This run uses the IHP SG13G2 PDK with a modified .lib file. The gates' delay, capacitance and power values were changed, so the results differ from those of the original IHP SG13G2. The other PDK files (.lef, .gds, wire RC) are unchanged.

`config.mk`:
```
export PLATFORM = ihp-sg13g2
export DESIGN_NAME = uart_rx_sampler
export DESIGN_NICKNAME = d
export VERILOG_FILES = /design/src/rtl/uart_rx_sampler.sv
export SDC_FILE = /design/constraint.sdc
export NUM_CORES = 1
export LEC_CHECK = 0
export BUFFER_PORTS_ARGS = -buffer_cell sg13g2_buf_2
export CORE_MARGIN = 20
export CORE_UTILIZATION = 45
export DETAILED_ROUTE_END_ITERATION = 16
export GPL_TIMING_DRIVEN = 1
export LIB_FILES = /design/modified/sg13g2_stdcell_typ_1p20V_25C.lib
export PLACE_DENSITY = 0.63
export SYNTH_ARGS = -nofsm -noshare
export SYNTH_HDL_FRONTEND = slang
export SYNTH_SLANG_ARGS = --single-unit
```
`constraint.sdc`:
```
create_clock -name ref_clk -period 3.8 [get_ports ref_clk]
set_clock_uncertainty 0.2 [all_clocks]
set_input_delay 0.19 -clock ref_clk [delete_from_list [all_inputs] [get_ports ref_clk]]
set_output_delay 0.19 -clock ref_clk [all_outputs]
set_load 0.03 [all_outputs]
```
`src/rtl/uart_rx_sampler.sv`:
```
// UART receive sampler: synchronises the raw rx line, detects start bits,
// emits mid-bit sample strobes from a runtime divisor, assembles the data
// word and checks parity / stop bits for a runtime-selected frame format.
//
// Ports:
//   ref_clk, reset      clock (posedge) and synchronous active-low reset
//   rx                  asynchronous serial line, idles high
//   enable              permits detection of new start bits
//   div_wr, div_in      load strobe and value for the baud divisor register
//   data_bits           0..3 -> 5..8 data bits
//   parity_en/odd       parity bit present / odd sense
//   stop2               two stop bits when set
//   sample_pulse        one-cycle strobe at each bit centre
//   sample_bit, bit_idx synchronised rx value and frame bit index at the strobe
//   busy                high from start detection until back in IDLE
//   frame_done          one-cycle pulse; data_out and error flags valid
//   data_out            received word, right-aligned
//   parity_err/stop_err frame error flags, held until the next start
//   false_start         one-cycle pulse on a rejected start bit
module uart_rx_sampler #(
   parameter int unsigned DIV_W       = 16,
   parameter int unsigned DEFAULT_DIV = 15259,
   parameter int unsigned SYNC_STAGES = 2
) (
   input  logic             ref_clk,
   input  logic             reset,
   input  logic             rx,
   input  logic             enable,
   input  logic             div_wr,
   input  logic [DIV_W-1:0] div_in,
   input  logic [1:0]       data_bits,
   input  logic             parity_en,
   input  logic             parity_odd,
   input  logic             stop2,
   output logic             sample_pulse,
   output logic             sample_bit,
   output logic [3:0]       bit_idx,
   output logic             busy,
   output logic             frame_done,
   output logic [7:0]       data_out,
   output logic             parity_err,
   output logic             stop_err,
   output logic             false_start
);

   localparam int unsigned MIN_DIV = 4;

   typedef enum logic [2:0] {
      IDLE   = 3'd0,
      START  = 3'd1,
      DATA   = 3'd2,
      PARITY = 3'd3,
      STOP   = 3'd4
   } state_t;

   state_t state_q, state_d;

   logic [SYNC_STAGES-1:0] sync_q;
   logic                   prev_q;
   logic                   rx_s;
   logic                   start_edge;

   logic [DIV_W-1:0] cnt_q, cnt_d;
   logic [DIV_W-1:0] cnt_nxt;
   logic             cnt_wrap;
   logic             cnt_hit;
   logic [3:0]       bit_q, bit_d;
   logic [DIV_W-1:0] div_reg_q, div_reg_d;
   logic [DIV_W-1:0] act_div_q, act_div_d;
   logic [DIV_W-1:0] half_q, half_d;
   logic [1:0]       fmt_bits_q, fmt_bits_d;
   logic             fmt_par_q, fmt_par_d;
   logic             fmt_odd_q, fmt_odd_d;
   logic             fmt_stop2_q, fmt_stop2_d;
   logic [7:0]       sh_q, sh_d;
   logic             acc_q, acc_d;
   logic [3:0]       n_bits;
   logic [3:0]       last_idx;
   logic             reject;

   logic             sample_pulse_d, sample_bit_d, busy_d, frame_done_d;
   logic [3:0]       bit_idx_d;
   logic [7:0]       data_out_d;
   logic             parity_err_d, stop_err_d, false_start_d;

   // Synchronised line value and its falling edge
   assign rx_s       = sync_q[SYNC_STAGES-1];
   assign start_edge = prev_q & ~rx_s;

   // Baud counter wraps at div-1; a sample falls where the next count hits H
   assign cnt_wrap = (cnt_q == act_div_q - DIV_W'(1));
   assign cnt_nxt  = cnt_wrap ? '0 : cnt_q + DIV_W'(1);
   assign cnt_hit  = (state_q != IDLE) && (cnt_nxt == half_q);

   // Frame geometry from the latched format: data bits occupy idx 1..n_bits
   assign n_bits   = 4'(fmt_bits_q) + 4'd5;
   assign last_idx = n_bits + 4'(fmt_par_q) + 4'(fmt_stop2_q) + 4'd1;
   assign reject   = (state_q == START) && rx_s;

   // State and datapath registers
   always_ff @(posedge ref_clk) begin
      if (!reset) begin
         state_q      <= IDLE;
         sync_q       <= '1;
         prev_q       <= 1'b1;
         cnt_q        <= '0;
         bit_q        <= '0;
         div_reg_q    <= DIV_W'(DEFAULT_DIV);
         act_div_q    <= DIV_W'(DEFAULT_DIV);
         half_q       <= DIV_W'(DEFAULT_DIV >> 1);
         fmt_bits_q   <= '0;
         fmt_par_q    <= 1'b0;
         fmt_odd_q    <= 1'b0;
         fmt_stop2_q  <= 1'b0;
         sh_q         <= '0;
         acc_q        <= 1'b0;
         sample_pulse <= 1'b0;
         sample_bit   <= 1'b0;
         bit_idx      <= '0;
         busy         <= 1'b0;
         frame_done   <= 1'b0;
         data_out     <= '0;
         parity_err   <= 1'b0;
         stop_err     <= 1'b0;
         false_start  <= 1'b0;
      end else begin
         state_q      <= state_d;
         sync_q       <= {sync_q[SYNC_STAGES-2:0], rx};
         prev_q       <= rx_s;
         cnt_q        <= cnt_d;
         bit_q        <= bit_d;
         div_reg_q    <= div_reg_d;
         act_div_q    <= act_div_d;
         half_q       <= half_d;
         fmt_bits_q   <= fmt_bits_d;
         fmt_par_q    <= fmt_par_d;
         fmt_odd_q    <= fmt_odd_d;
         fmt_stop2_q  <= fmt_stop2_d;
         sh_q         <= sh_d;
         acc_q        <= acc_d;
         sample_pulse <= sample_pulse_d;
         sample_bit   <= sample_bit_d;
         bit_idx      <= bit_idx_d;
         busy         <= busy_d;
         frame_done   <= frame_done_d;
         data_out     <= data_out_d;
         parity_err   <= parity_err_d;
         stop_err     <= stop_err_d;
         false_start  <= false_start_d;
      end
   end

   // Next-state and output logic
   always_comb begin
      state_d        = state_q;
      cnt_d          = cnt_q;
      bit_d          = bit_q;
      div_reg_d      = div_wr ? div_in : div_reg_q;
      act_div_d      = act_div_q;
      half_d         = half_q;
      fmt_bits_d     = fmt_bits_q;
      fmt_par_d      = fmt_par_q;
      fmt_odd_d      = fmt_odd_q;
      fmt_stop2_d    = fmt_stop2_q;
      sh_d           = sh_q;
      acc_d          = acc_q;
      sample_pulse_d = 1'b0;
      sample_bit_d   = sample_bit;
      bit_idx_d      = bit_idx;
      busy_d         = busy;
      frame_done_d   = 1'b0;
      data_out_d     = data_out;
      parity_err_d   = parity_err;
      stop_err_d     = stop_err;
      false_start_d  = 1'b0;

      if (state_q == IDLE) begin
         busy_d = 1'b0;
         // Start detection snapshots divisor and format for the whole frame
         if (enable && start_edge) begin
            state_d      = START;
            cnt_d        = '0;
            bit_d        = '0;
            busy_d       = 1'b1;
            act_div_d    = (div_reg_q < DIV_W'(MIN_DIV)) ? DIV_W'(MIN_DIV) : div_reg_q;
            half_d       = act_div_d >> 1;
            fmt_bits_d   = data_bits;
            fmt_par_d    = parity_en;
            fmt_odd_d    = parity_odd;
            fmt_stop2_d  = stop2;
            sh_d         = '0;
            acc_d        = 1'b0;
            parity_err_d = 1'b0;
            stop_err_d   = 1'b0;
         end
      end else begin
         cnt_d = cnt_nxt;
         if (cnt_wrap) begin
            bit_d = bit_q + 4'd1;
         end
         if (cnt_hit) begin
            if (!reject) begin
               sample_pulse_d = 1'b1;
               sample_bit_d   = rx_s;
               bit_idx_d      = bit_q;
            end
            case (state_q)
               START: begin
                  if (rx_s) begin
                     false_start_d = 1'b1;
                     state_d       = IDLE;
                     busy_d        = 1'b0;
                     cnt_d         = '0;
                     bit_d         = '0;
                  end else begin
                     state_d = DATA;
                  end
               end
               DATA: begin
                  // Shift in at the MSB; right-aligned at frame end
                  sh_d  = {rx_s, sh_q[7:1]};
                  acc_d = acc_q ^ rx_s;
                  if (bit_q == n_bits) begin
                     state_d = fmt_par_q ? PARITY : STOP;
                  end
               end
               PARITY: begin
                  parity_err_d = acc_q ^ rx_s ^ fmt_odd_q;
                  state_d      = STOP;
               end
               STOP: begin
                  stop_err_d = stop_err | ~rx_s;
                  if (bit_q == last_idx) begin
                     frame_done_d = 1'b1;
                     data_out_d   = sh_q >> (2'd3 - fmt_bits_q);
                     state_d      = IDLE;
                     busy_d       = 1'b0;
                     cnt_d        = '0;
                     bit_d        = '0;
                  end
               end
               default: begin
                  state_d = IDLE;
                  busy_d  = 1'b0;
               end
            endcase
         end
      end
   end

endmodule

```
`ihp-sg13g2_excerpts/config.mk`:
```
# Some lines of ihp-sg13g2/config.mk
# The design's config.mk overrides what is set with ?=.
export DONT_USE_CELLS += \
sg13g2_lgcp_1 \
sg13g2_sighold \
sg13g2_slgcp_1 \
sg13g2_dfrbp_2
export IO_PLACER_V ?= Metal2
export IO_PLACER_H ?= Metal3
export CORE_MARGIN ?= 17.5
export PLACE_DENSITY ?= 0.65
export MIN_ROUTING_LAYER    ?= Metal2
export MAX_ROUTING_LAYER    ?= Metal5
```
`ihp-sg13g2_excerpts/tech.lef`:
```
# Some lines of ihp-sg13g2/lef/sg13g2_tech.lef
LAYER Metal1
  TYPE ROUTING ;
  DIRECTION HORIZONTAL ;
  PITCH 0.42 ;
  WIDTH 0.16 ;
END Metal1
LAYER Metal2
  TYPE ROUTING ;
  DIRECTION VERTICAL ;
  PITCH 0.48 ;
  WIDTH 0.20 ;
END Metal2
LAYER Metal3
  TYPE ROUTING ;
  DIRECTION HORIZONTAL ;
  PITCH 0.42 ;
  WIDTH 0.20 ;
END Metal3
LAYER Metal4
  TYPE ROUTING ;
  DIRECTION VERTICAL ;
  PITCH 0.48 ;
  WIDTH 0.20 ;
END Metal4
LAYER Metal5
  TYPE ROUTING ;
  DIRECTION HORIZONTAL ;
  PITCH 0.42 ;
  WIDTH 0.20 ;
END Metal5
# Some lines of ihp-sg13g2/lef/sg13g2_stdcell.lef
SITE CoreSite
  CLASS CORE ;
  SIZE 0.48 BY 3.78 ;
END CoreSite
```
`ihp-sg13g2_excerpts/setRC.tcl`:
```
# Some lines of ihp-sg13g2/setRC.tcl
# Resistance in kohm and capacitance in pF, per um of wire. Final timing uses extracted values instead.
set_layer_rc -layer Metal2 -resistance 2.53519E-03 -capacitance 1.69121E-04
set_layer_rc -layer Metal3 -resistance 1.54329E-03 -capacitance 1.82832E-04
set_layer_rc -layer Metal4 -resistance 6.31424E-04 -capacitance 1.66454E-04
set_layer_rc -layer Metal5 -resistance 6.84051E-04 -capacitance 8.57431E-05
set_wire_rc -signal -resistance 2.07259E-03 -capacitance 1.73072E-04
set_wire_rc -clock -resistance 2.48603E-03 -capacitance 1.44812E-04
```
`ihp-sg13g2_excerpts/modified/cells.lib`:
```
/* modified .lib: these are not the original PDK's values */
/* Excerpt of the modified library that the flow read. It holds, for a selection of cell families,
   the type with the most total area after synthesis. It also covers part of the worst setup path
   after synthesis. Some of that path's arcs have their delay table, with only the index points near
   the path's slews and loads. Where several tables fit an arc's edges, the slowest sets its delay;
   tables that set no delay on this path are left out. The other tables are samples, cut to their
   first index points. Other cells, attributes and tables are omitted. */
/* /design/modified/sg13g2_stdcell_typ_1p20V_25C.lib (modified) */
library (sg13g2_stdcell_typ_1p20V_25C) {
  delay_model : table_lookup;
  capacitive_load_unit (1,pf);
  leakage_power_unit : "1pW";
  time_unit : "1ns";
  voltage_unit : "1V";
  nom_voltage : 1.2;
  power_lut_template (POWER_7x7ds1) {
    variable_1 : input_transition_time;
    variable_2 : total_output_net_capacitance;
  }
  lu_table_template (TIMING_DELAY_7x7ds1) {
    variable_1 : input_net_transition;
    variable_2 : total_output_net_capacitance;
  }
  power_lut_template (passive_POWER_7x1ds1) {
    variable_1 : input_transition_time;
  }
  cell (sg13g2_a21o_1) {
    area : 12.7008;
    pin (X) {
      direction : "output";
      function : "((A1*A2)+B1)";
      max_capacitance : 0.3;
      timing () {
        related_pin : "A1";
        timing_sense : positive_unate;
        timing_type : combinational;
        when : "!B1";
        cell_fall (TIMING_DELAY_7x7ds1) {
          index_1 ("0.0186, 0.0966");
          index_2 ("0.001, 0.0234");
          values ( \
            "0.0727047, 0.122979", \
            "0.0963121, 0.147122" \
          );
        }
      }
    }
    pin (A1) {
      direction : "input";
      capacitance : 0.00301651;
    }
    pin (A2) {
      direction : "input";
      capacitance : 0.00311615;
    }
    pin (B1) {
      direction : "input";
      capacitance : 0.00292111;
    }
  }
  cell (sg13g2_a21oi_1) {
    area : 9.072;
    cell_leakage_power : 131.649;
    pin (Y) {
      direction : "output";
      function : "!((A1*A2)+B1)";
      max_capacitance : 0.3;
    }
    pin (A1) {
      direction : "input";
      capacitance : 0.00334545;
    }
    pin (A2) {
      direction : "input";
      capacitance : 0.00338493;
    }
    pin (B1) {
      direction : "input";
      capacitance : 0.0031949;
    }
  }
  cell (sg13g2_and2_1) {
    area : 9.072;
    cell_leakage_power : 246.322;
    pin (X) {
      direction : "output";
      function : "(A*B)";
      max_capacitance : 0.3;
      timing () {
        related_pin : "A";
        timing_sense : positive_unate;
        timing_type : combinational;
        cell_rise (TIMING_DELAY_7x7ds1) {
          index_1 ("0.0186, 0.0966, 0.174");
          index_2 ("0.001, 0.0234, 0.039");
          values ( \
            "0.0550269, 0.112118, 0.148392", \
            "0.0817444, 0.139643, 0.175854", \
            "0.0992771, 0.157862, 0.19426" \
          );
        }
      }
    }
    pin (A) {
      direction : "input";
      capacitance : 0.00231373;
    }
    pin (B) {
      direction : "input";
      capacitance : 0.00230787;
    }
  }
  cell (sg13g2_buf_1) {
    area : 7.2576;
    cell_leakage_power : 189.745;
    pin (X) {
      direction : "output";
      function : "A";
      max_capacitance : 0.3;
      internal_power () {
        related_pin : "A";
        rise_power (POWER_7x7ds1) {
          index_1 ("0.0186, 0.0966, 0.174");
          index_2 ("0.001, 0.0234");
          values ( \
            "0.00765732, 0.00820672", \
            "0.00729369, 0.00774401", \
            "0.00734459, 0.00767494" \
          );
        }
      }
    }
    pin (A) {
      direction : "input";
      capacitance : 0.00178808;
    }
  }
  cell (sg13g2_buf_16) {
    area : 45.36;
    pin (X) {
      direction : "output";
      function : "A";
      max_capacitance : 4.8;
      timing () {
        related_pin : "A";
        timing_sense : positive_unate;
        timing_type : combinational;
        cell_fall (TIMING_DELAY_7x7ds1) {
          index_1 ("0.0186, 0.0966");
          index_2 ("0.001, 0.3744, 0.624");
          values ( \
            "0.0372425, 0.0764404, 0.0975341", \
            "0.0590926, 0.0990539, 0.120096" \
          );
        }
      }
    }
    pin (A) {
      direction : "input";
      capacitance : 0.0134694;
    }
  }
  cell (sg13g2_dfrbpq_1) {
    area : 48.9888;
    cell_leakage_power : 786.195;
    pin (Q) {
      direction : "output";
      function : "IQ";
      max_capacitance : 0.3;
      timing () {
        related_pin : "CLK";
        timing_sense : non_unate;
        timing_type : rising_edge;
        cell_fall (TIMING_DELAY_7x7ds1) {
          index_1 ("0.0186, 0.0966, 0.174");
          index_2 ("0.001, 0.0234");
          values ( \
            "0.135771, 0.184024", \
            "0.168867, 0.217231", \
            "0.191116, 0.239454" \
          );
        }
      }
    }
    pin (CLK) {
      direction : "input";
      capacitance : 0.00268659;
      internal_power () {
        rise_power (passive_POWER_7x1ds1) {
          index_1 ("0.0186, 0.0966, 0.174");
          values ( \
            "0.0169016, 0.0163106, 0.016351" \
          );
        }
      }
    }
    pin (D) {
      direction : "input";
      capacitance : 0.00137703;
    }
    pin (RESET_B) {
      direction : "input";
      capacitance : 0.00493406;
    }
    ff (IQ,IQN) {
      clear : "RESET_B'";
      clocked_on : "CLK";
      next_state : "D";
    }
  }
  cell (sg13g2_inv_1) {
    area : 5.4432;
    cell_leakage_power : 147.427;
    pin (Y) {
      direction : "output";
      function : "!(A)";
      max_capacitance : 0.3;
      timing () {
        related_pin : "A";
        timing_sense : negative_unate;
        timing_type : combinational;
        cell_rise (TIMING_DELAY_7x7ds1) {
          index_1 ("0.0186, 0.0966, 0.174");
          index_2 ("0.001, 0.0234, 0.039");
          values ( \
            "0.0215929, 0.0891417, 0.134544", \
            "0.0418251, 0.133748, 0.180959", \
            "0.0519323, 0.169082, 0.221799" \
          );
        }
      }
    }
    pin (A) {
      direction : "input";
      capacitance : 0.00298215;
    }
  }
  cell (sg13g2_mux2_1) {
    area : 18.144;
    cell_leakage_power : 480.361;
    pin (X) {
      direction : "output";
      function : "(!S*A0)+(S*A1)";
      max_capacitance : 0.3;
      timing () {
        related_pin : "S";
        timing_sense : positive_unate;
        timing_type : combinational;
        when : "(!A0 * A1)";
        cell_fall (TIMING_DELAY_7x7ds1) {
          index_1 ("0.0186, 0.0966");
          index_2 ("0.001, 0.0234");
          values ( \
            "0.0692678, 0.111426", \
            "0.0887808, 0.131085" \
          );
        }
      }
    }
    pin (A0) {
      direction : "input";
      capacitance : 0.00255811;
    }
    pin (A1) {
      direction : "input";
      capacitance : 0.00265384;
    }
    pin (S) {
      direction : "input";
      capacitance : 0.00464629;
    }
  }
  cell (sg13g2_nand2_1) {
    area : 7.2576;
    cell_leakage_power : 200.677;
    pin (Y) {
      direction : "output";
      function : "!(A*B)";
      max_capacitance : 0.3;
      internal_power () {
        related_pin : "B";
        rise_power (POWER_7x7ds1) {
          index_1 ("0.0186, 0.0966, 0.174");
          index_2 ("0.001, 0.0234, 0.039");
          values ( \
            "0.00234014, 0.00251714, 0.00248753", \
            "0.00215713, 0.00235383, 0.00236007", \
            "0.0022967, 0.00227985, 0.00232437" \
          );
        }
      }
    }
    pin (A) {
      direction : "input";
      capacitance : 0.0026262;
    }
    pin (B) {
      direction : "input";
      capacitance : 0.00271009;
    }
  }
  cell (sg13g2_nand3b_1) {
    area : 12.7008;
    pin (Y) {
      direction : "output";
      function : "!(!A_N*B*C)";
      max_capacitance : 0.3;
      timing () {
        related_pin : "A_N";
        timing_sense : positive_unate;
        timing_type : combinational;
        cell_fall (TIMING_DELAY_7x7ds1) {
          index_1 ("0.0186, 0.0966, 0.174");
          index_2 ("0.001, 0.0234, 0.039");
          values ( \
            "0.0494963, 0.139137, 0.199796", \
            "0.0700108, 0.159664, 0.220496", \
            "0.0826358, 0.172337, 0.233292" \
          );
        }
      }
    }
    pin (A_N) {
      direction : "input";
      capacitance : 0.00202253;
    }
    pin (B) {
      direction : "input";
      capacitance : 0.00270551;
    }
    pin (C) {
      direction : "input";
      capacitance : 0.00272075;
    }
  }
  cell (sg13g2_nor2_1) {
    area : 7.2576;
    cell_leakage_power : 203.163;
    pin (Y) {
      direction : "output";
      function : "!(A+B)";
      max_capacitance : 0.3;
      timing () {
        related_pin : "A";
        timing_sense : negative_unate;
        timing_type : combinational;
        cell_rise (TIMING_DELAY_7x7ds1) {
          index_1 ("0.0186, 0.0966, 0.174");
          index_2 ("0.001, 0.0234");
          values ( \
            "0.0255882, 0.105479", \
            "0.0400225, 0.124464", \
            "0.0478655, 0.14103" \
          );
        }
      }
    }
    pin (A) {
      direction : "input";
      capacitance : 0.00319271;
    }
    pin (B) {
      direction : "input";
      capacitance : 0.00306501;
    }
  }
  cell (sg13g2_o21ai_1) {
    area : 9.072;
    cell_leakage_power : 244.415;
    pin (Y) {
      direction : "output";
      function : "!((A1+A2)*B1)";
      max_capacitance : 0.3;
      timing () {
        related_pin : "A1";
        timing_sense : negative_unate;
        timing_type : combinational;
        cell_rise (TIMING_DELAY_7x7ds1) {
          index_1 ("0.0186, 0.0966");
          index_2 ("0.001, 0.0234, 0.039");
          values ( \
            "0.0668415, 0.223627, 0.330984", \
            "0.0953483, 0.256032, 0.363672" \
          );
        }
      }
    }
    pin (A1) {
      direction : "input";
      capacitance : 0.00293325;
    }
    pin (A2) {
      direction : "input";
      capacitance : 0.00290632;
    }
    pin (B1) {
      direction : "input";
      capacitance : 0.00279238;
    }
  }
  cell (sg13g2_or2_1) {
    area : 9.072;
    pin (X) {
      direction : "output";
      function : "(A+B)";
      max_capacitance : 0.3;
      timing () {
        related_pin : "A";
        timing_sense : positive_unate;
        timing_type : combinational;
        cell_fall (TIMING_DELAY_7x7ds1) {
          index_1 ("0.0186, 0.0966");
          index_2 ("0.001, 0.0234");
          values ( \
            "0.100147, 0.169966", \
            "0.131855, 0.202563" \
          );
        }
      }
    }
    pin (A) {
      direction : "input";
      capacitance : 0.00227125;
    }
    pin (B) {
      direction : "input";
      capacitance : 0.00211335;
    }
  }
  cell (sg13g2_or4_1) {
    area : 14.5152;
    cell_leakage_power : 198.574;
    pin (X) {
      direction : "output";
      function : "(A+B+C+D)";
      max_capacitance : 0.3;
      timing () {
        related_pin : "B";
        timing_sense : positive_unate;
        timing_type : combinational;
        cell_fall (TIMING_DELAY_7x7ds1) {
          index_1 ("0.0186, 0.0966");
          index_2 ("0.001, 0.0234");
          values ( \
            "0.195831, 0.289719", \
            "0.224479, 0.318536" \
          );
        }
      }
    }
    pin (A) {
      direction : "input";
      capacitance : 0.00238082;
    }
    pin (B) {
      direction : "input";
      capacitance : 0.00229738;
    }
    pin (C) {
      direction : "input";
      capacitance : 0.00226724;
    }
    pin (D) {
      direction : "input";
      capacitance : 0.00219171;
    }
  }
  cell (sg13g2_tiehi) {
    area : 7.2576;
    cell_leakage_power : 82.4539;
    pin (L_HI) {
      direction : "output";
      function : "1";
    }
  }
  cell (sg13g2_xnor2_1) {
    area : 14.5152;
    cell_leakage_power : 336.947;
    pin (Y) {
      direction : "output";
      function : "!(A^B)";
      max_capacitance : 0.3;
      timing () {
        related_pin : "A";
        timing_sense : non_unate;
        timing_type : combinational;
        cell_rise (TIMING_DELAY_7x7ds1) {
          index_1 ("0.0186, 0.0966");
          index_2 ("0.001, 0.0234, 0.039");
          values ( \
            "0.0359014, 0.123034, 0.182389", \
            "0.0540789, 0.144265, 0.20386" \
          );
        }
      }
    }
    pin (A) {
      direction : "input";
      capacitance : 0.00511583;
    }
    pin (B) {
      direction : "input";
      capacitance : 0.00463036;
    }
  }
}
```
Results with the modified .lib:
== Yosys cells after proc, flatten, opt, wreduce, memory -nomap -nowiden ==
Index checks and enable logic that the tools add are counted.

* Output and inout bits: 19
* Logic and storage cells: 124
* Register bits: 106

* Add/subtract/negate cells: 8
* Multiplexer cells: 46
* $lt $le $gt $ge: 1
* Shift operators: 1
* Equal/unequal tests: 13
* Reductions and logical operators: 21
* Bitwise operators: 11

{| class="wikitable"
|+ Operators with widths
! operator !! number
|-
| $mux W16 || 7
|-
| $mux W8 || 4
|-
| $pmux W16 S2 || 1
|-
| $mux W4 || 6
|-
| $mux W1 || 18
|-
| $mux W3 || 6
|-
| $add A16 B1 Y16 const B || 1
|-
| $eq A16 B15 Y1 || 1
|-
| $eq A16 B16 Y1 || 1
|-
| $lt A16 B3 Y1 const B || 1
|-
| $sub A16 B1 Y16 const B || 1
|-
| $pmux W3 S4 || 1
|-
| $reduce_and A3 Y1 || 4
|-
| $reduce_and A4 Y1 || 3
|-
| $add A4 B1 Y4 || 2
|-
| $add A4 B1 Y4 const B || 2
|-
| $eq A4 B4 Y1 || 2
|-
| $pmux W4 S2 || 1
|-
| $reduce_bool A2 Y1 || 4
|-
| $reduce_or A4 Y1 || 2
|-
| $shr A8 B2 Y8 || 1
|-
| $not A1 Y1 || 7
|-
| $eq A3 B2 Y1 const B || 2
|-
| $ne A3 B3 Y1 const B || 2
|-
| other kinds (17) || 21
|}

== Longest topological paths before layout ==
* Depth after elaboration: 9
* Gate-level depth with buffers: 15

== Least setup slack after synthesis ==
OpenSTA, ideal clock, no wires.

* Path type: register -> register
* Start: register act_div_q[0]
* End: register sh_q[0]
* Buffers on the path: 3
* Stages on the path, launching flop included: 14
* Data required time: 3.498 ns
* Slack: 1.968 ns
* Period minus slack after synthesis: 1.832 ns
* Arrival time: 1.530 ns
* Path through: dfrbpq_1 -> buf_16 -> or4_1 -> or2_1 -> mux2_1 -> a21o_1 -> or4_1 -> buf_4 -> nand3b_1 -> a221oi_1 -> nand3_1 -> buf_4 -> or4_1 -> nand3_1

* Word-level cells in the longest chain between the ends: 7

{| class="wikitable"
|+ RTL lines
! element !! RTL line !! text
|-
| from (decl) || 69 || <nowiki>logic [DIV_W-1:0] act_div_q, act_div_d;</nowiki>
|-
| from (signal assigned) || 109 || <nowiki>act_div_q <= DIV_W'(DEFAULT_DIV);</nowiki>
|-
| from (signal assigned) || 133 || <nowiki>act_div_q <= act_div_d;</nowiki>
|-
| $sub A16 B1 Y16 || 91 || <nowiki>assign cnt_wrap = (cnt_q == act_div_q - DIV_W'(1));</nowiki>
|-
| $eq A16 B16 Y1 || 91 ||
|-
| $mux W16 || 92 || <nowiki>assign cnt_nxt = cnt_wrap ? '0 : cnt_q + DIV_W'(1);</nowiki>
|-
| $eq A16 B15 Y1 || 93 || <nowiki>assign cnt_hit = (state_q != IDLE) && (cnt_nxt == half_q);</nowiki>
|-
| $logic_and A1 B1 Y1 || 93 ||
|-
| $reduce_bool A2 Y1 (no source line) || - ||
|-
| $reduce_and A3 Y1 (no source line) || - ||
|-
| to (signal assigned) || 115 || <nowiki>sh_q <= '0;</nowiki>
|-
| to (signal assigned) || 139 || <nowiki>sh_q <= sh_d;</nowiki>
|-
| to (decl) || 75 || <nowiki>logic [7:0] sh_q, sh_d;</nowiki>
|}

Every way passes these cells.
A chain may end at the register's enable or synchronous reset.

== Final worst setup path ==
* Start: register act_div_q[3]
* End: register cnt_q[1]

* Word-level cells in the longest chain between the ends: 7

{| class="wikitable"
|+ RTL lines
! element !! RTL line !! text
|-
| $sub A16 B1 Y16 * || 91 ||
|-
| $eq A16 B16 Y1 * || 91 ||
|-
| $mux W16 * || 92 ||
|-
| $eq A16 B15 Y1, or another cell as far along || 93 ||
|-
| $logic_and A1 B1 Y1 or $pmux W16 S2 (tied branches) || 93, 207 ||
|-
| $mux W16 * || 201 || <nowiki>if (cnt_hit) begin</nowiki>
|-
| $mux W16 * || 177 || <nowiki>if (state_q == IDLE) begin</nowiki>
|-
| to (signal assigned) || 130 || <nowiki>cnt_q <= cnt_d;</nowiki>
|-
| to (decl) || 63 || <nowiki>logic [DIV_W-1:0] cnt_q, cnt_d;</nowiki>
|}

Mark *: on every way between the ends. The rest lies on a longest branch, timed or not.

== Cells and area after synthesis, for the excerpt's cell types ==
{| class="wikitable"
|+ Instances and area
! cell !! number !! area (um^2)
|-
| dfrbpq_1 || 91 || 4,458.0
|-
| nand2_1 || 96 || 696.7
|-
| buf_1 || 78 || 566.1
|-
| nor2_1 || 62 || 450.0
|-
| a21oi_1 || 49 || 444.5
|-
| mux2_1 || 20 || 362.9
|-
| o21ai_1 || 38 || 344.7
|-
| xnor2_1 || 22 || 319.3
|-
| and2_1 || 26 || 235.9
|-
| inv_1 || 34 || 185.1
|-
| nand3b_1 || 8 || 101.6
|-
| or4_1 || 7 || 101.6
|-
| a21o_1 || 7 || 88.9
|-
| or2_1 || 9 || 81.6
|-
| buf_16 || 1 || 45.4
|-
| tiehi || 1 || 7.3
|-
| other types (17) || 272 || 2,913.1
|-
| total || 821 || 11,402.6
|}

== Slew, load and delay along the worst setup path after synthesis ==
OpenSTA, ideal clock, no wires.

* Path type: register -> register
* Clock arrival at the launching flip-flop: 0.0000 ns

{| class="wikitable"
|+ Arcs
! cell !! timing arc !! edge in and out !! input slew (ns) !! fanout !! output load (pF) !! arc delay (ns)
|-
| dfrbpq_1 || CLK -> Q || rise -> fall || 0.0000 || 1 || 0.0132 || 0.1542
|-
| buf_16 || A -> X || fall -> fall || 0.0436 || 9 || 0.0259 || 0.0469
|-
| or4_1 || A -> X || fall -> fall || 0.0128 || 2 || 0.0054 || 0.2178
|-
| or2_1 || A -> X || fall -> fall || 0.0539 || 2 || 0.0080 || 0.1364
|-
| mux2_1 || S -> X || fall -> fall || 0.0460 || 2 || 0.0062 || 0.0860
|-
| a21o_1 || A1 -> X || fall -> fall || 0.0286 || 1 || 0.0023 || 0.0786
|-
| or4_1 || B -> X || fall -> fall || 0.0206 || 1 || 0.0028 || 0.2041
|-
| buf_4 || A -> X || fall -> fall || 0.0448 || 6 || 0.0147 || 0.0499
|-
| nand3b_1 || A_N -> Y || fall -> fall || 0.0161 || 2 || 0.0066 || 0.0711
|-
| a221oi_1 || A2 -> Y || fall -> rise || 0.0539 || 2 || 0.0057 || 0.1376
|-
| nand3_1 || C -> Y || rise -> fall || 0.1116 || 1 || 0.0028 || 0.0635
|-
| buf_4 || A -> X || fall -> fall || 0.0356 || 9 || 0.0303 || 0.0537
|-
| or4_1 || B -> X || fall -> fall || 0.0225 || 1 || 0.0026 || 0.2042
|-
| nand3_1 || B -> Y || fall -> rise || 0.0443 || 1 || 0.0014 || 0.0258
|}

* Arrival time: 1.5296 ns
* Data required time: 3.4981 ns
* Slack: 1.9685 ns

Results with the modified .lib:
==> impl_metrics.toml <==
[cells_and_area]
drive_gt1_share_pct = 6.44
final_util_pct = 54.5
final_area_um2 = 13400
n_antenna_cell = 0
syn2layout_area_growth_pct = 17.6
nets = 1001

[timing]
worst_slew_pin_slew_ns = 0.339
setup_ws_ns = 1.55
drv_slew = 0
slew_headroom_pct = 86.5
hold_viol = 0
period_needed_ns = 2.25
setup_viol = 0
fmax_mhz = 445
rsz0062_at_grt = "false"
drv_fanout = 1
setup-tns-final_ns = 0
finalCritPeriodShare_pct = 59.1

[pwr]
vdd_drop_max_v = 0.00359
powerDensity_nw_per_um2 = 242
finalPower_w = 0.00325
leakage_nw = 1150

[run_status]
outcome = "finished, violations left"
violations = "fanout limit"

[route]
vias = 6019
drc = 0
drtIter0Drc = 364
routed_via_density = 6.15
dr.pass1.iters = 4
wl_per_cell_um = 23.9
drtAntennaViolNets = 0
drt_wl_total_mm = 23.4

[setup_path]
r2r-end = "cnt_q[1]"
r2r_slack_ns = 1.55
cp_max_fo = 8
r2r_start = "act_div_q[3]"
worstPathRequired_ns = 3.64
path_class = "reg -> reg"
r2r_cells = 14
endpoint_kind = "register"
critPathLaunchType = "register"
crit_arrival_ns = 2.09

[grt]
grt_max_degree = 17
grt-ovfl-total = 0
gr-usage-all-layers_pct = 8.10
grt_pass1_vias = 6060
grt_pass1_wl_mm = 37.7
antenna_found_initial = 0

[floorplan]
die_w_um = 199
dieHeight_um = 199
io_pins = 45
coreArea_um2 = 24600
start_util_pct = 46.3
tap_cells = 0
fp-row-count = 41
die_area_um2 = 39700

[placement]
hpwl_mm = 18.2
dpl-instance-area_um2 = 12200
gp_congestion = 0.534
place_ws_ns = 1.59
portBuffers = 44

[yosys]
netlist_instances = 821
yosys_warnings = 1
ys_types = 33
avgSynthCellArea_um2 = 13.9
syn_area_um2 = 11400
synthFlopType = "dfrbpq_1"
synth_seq_area_share_pct = 39.1
ys_ff_latch = 91

[clocking]
cts.sinks = 91
cts_made_buffers = 17
ctsResizeCount = 0
cts_tree = "done"
htree_levels = 4
root_buffer = "buf_8"
clock_latency_ns = 0.15
cts.clk_slew.worst_paths_ns = 0.01
cts_max_path_buffers = 2

[hold_path]
worstHoldStart = "sync_q[0]"
hold_path_depth = 1
holdPathEnd = "sync_q[1]"
min_path_type = "reg -> reg"

[job]
drv_cap = 0
==> worst max path at each step <==
stage	from	endpoint	slack, ns
3_3_place_gp	act_div_q[3]	cnt_q[1]	1.65
3_5_place_dp	act_div_q[3]	cnt_q[1]	1.59
5_1_grt	act_div_q[3]	cnt_q[1]	1.43
4_1_cts	act_div_q[3]	cnt_q[1]	1.60
6_report	act_div_q[3]	cnt_q[1]	1.55
2_1_floorplan	act_div_q[0]	sh_q[0]	1.97
==> synth_stat cells (26+ instances only) <==
master	number	share of area (%)
buf_1	78	5.0
inv_1	34	1.6
nand2b_1	34	2.7
nor3_1	28	2.2
o21ai_1	38	3.0
a21oi_1	49	3.9
nand3_1	63	5.0
nand2_1	96	6.1
nor2_1	62	3.9
dfrbpq_1	91	39
nand4_1	36	3.4
and2_1	26	2.1
==> logic make-up after synthesis <==
group	after synthesis	share of synthesized area [%]
xor gates and xnor gates	30	3.82
other	1	0.0636
buffers and inverters	130	8.48
AOI/OAI and AO/OA	130	11.5
and+or+nand+nor	415	32.5
muxes	24	4.52
DFF	91	39.1
==> power breakdown <==
group	switching, W	total (W)	internal, W
logic	0.0000634	0.000134	0.0000703
clock network	0.000271	0.00112	0.000843
registers	0.0000112	0.00200	0.00199
==> flip-flops by register name, summed over array words and instances, names as in the netlist, 2 cells and up <==
register,cells
act_div_q,16
state_q,3
bit_q,4
sh_q,8
data_out,8
sync_q,2
bit_idx,4
cnt_q,16
fmt_bits_q,2
div_reg_q,16
==> worst max-delay path: stages, from the launching register on <==
cell and delay (ns):
dfrbpq_1 0.16, buf_1 0.08, or4_1 0.20, or2_1 0.15, mux2_1 0.09, a21o_1 0.08
or4_1 0.29, nand3b_1 0.10, a221oi_1 0.16, nand4_1 0.26, buf_1 0.11, buf_1 0.07
buf_1 0.08, a22oi_1 0.06, o21ai_1 0.05
==> layout by cell type, fill, tap and decap left out, types with 5 or more instances in the layout <==
cell type / n
or2_1: 9
xnor2_1: 22
buf_2: 44
inv_1: 39
and3_1: 6
mux2_1: 20
and4_1: 5
dlygate4sd3_1: 28
nand2_1: 96
xor2_1: 8
and2_1: 26
dfrbpq_1: 91
o21ai_1: 38
a22oi_1: 23
nand2b_1: 34
nand3b_1: 8
buf_16: 16
nor2_1: 62
buf_1: 69
nand4_1: 36
or4_1: 7
nor3_1: 28
a21oi_1: 49
tiehi: 91
a21o_1: 7
a221oi_1: 12
nor4_1: 14
nand3_1: 63
nor2b_1: 16
==> layout make-up <==
type                       count  area (µm²)
fill                        1401       11200
multi-input combinational    599        5970
sequential                    91        4460
timing repair buffer         141        1360
clock buffer                  17         749
tie                           91         660
inverter                      34         185
clock inverter                 5        27.2
==> stage by stage <==
step | hold WS, ns | cells
2_1_floorplan | 0.00378 | 911
3_3_place_gp | 0.0103 | 928
3_5_place_dp | 0.0112 | 928
4_1_cts | 0.0167 | 978
5_1_grt | 0.0274 | 978
6_report | 0.0143 | 978
==> metal layers <==
layer	up-vias	share of wire (%)	wire, µm	GRT usage [%]
Metal5	-	0.081	19	0
Metal3	163	46	10700	13.2
Metal1	3112	-	-	-
Metal2	2742	50	11800	19.9
Metal4	2	3.6	838	0.0451
==> timing repair <==
action | CTS | global route
hold buffers | 28 | 0
endpoints found under the hold margin | 22 | 0
setup buffers | 0 | 0
(Power assumes the default switching activity.)
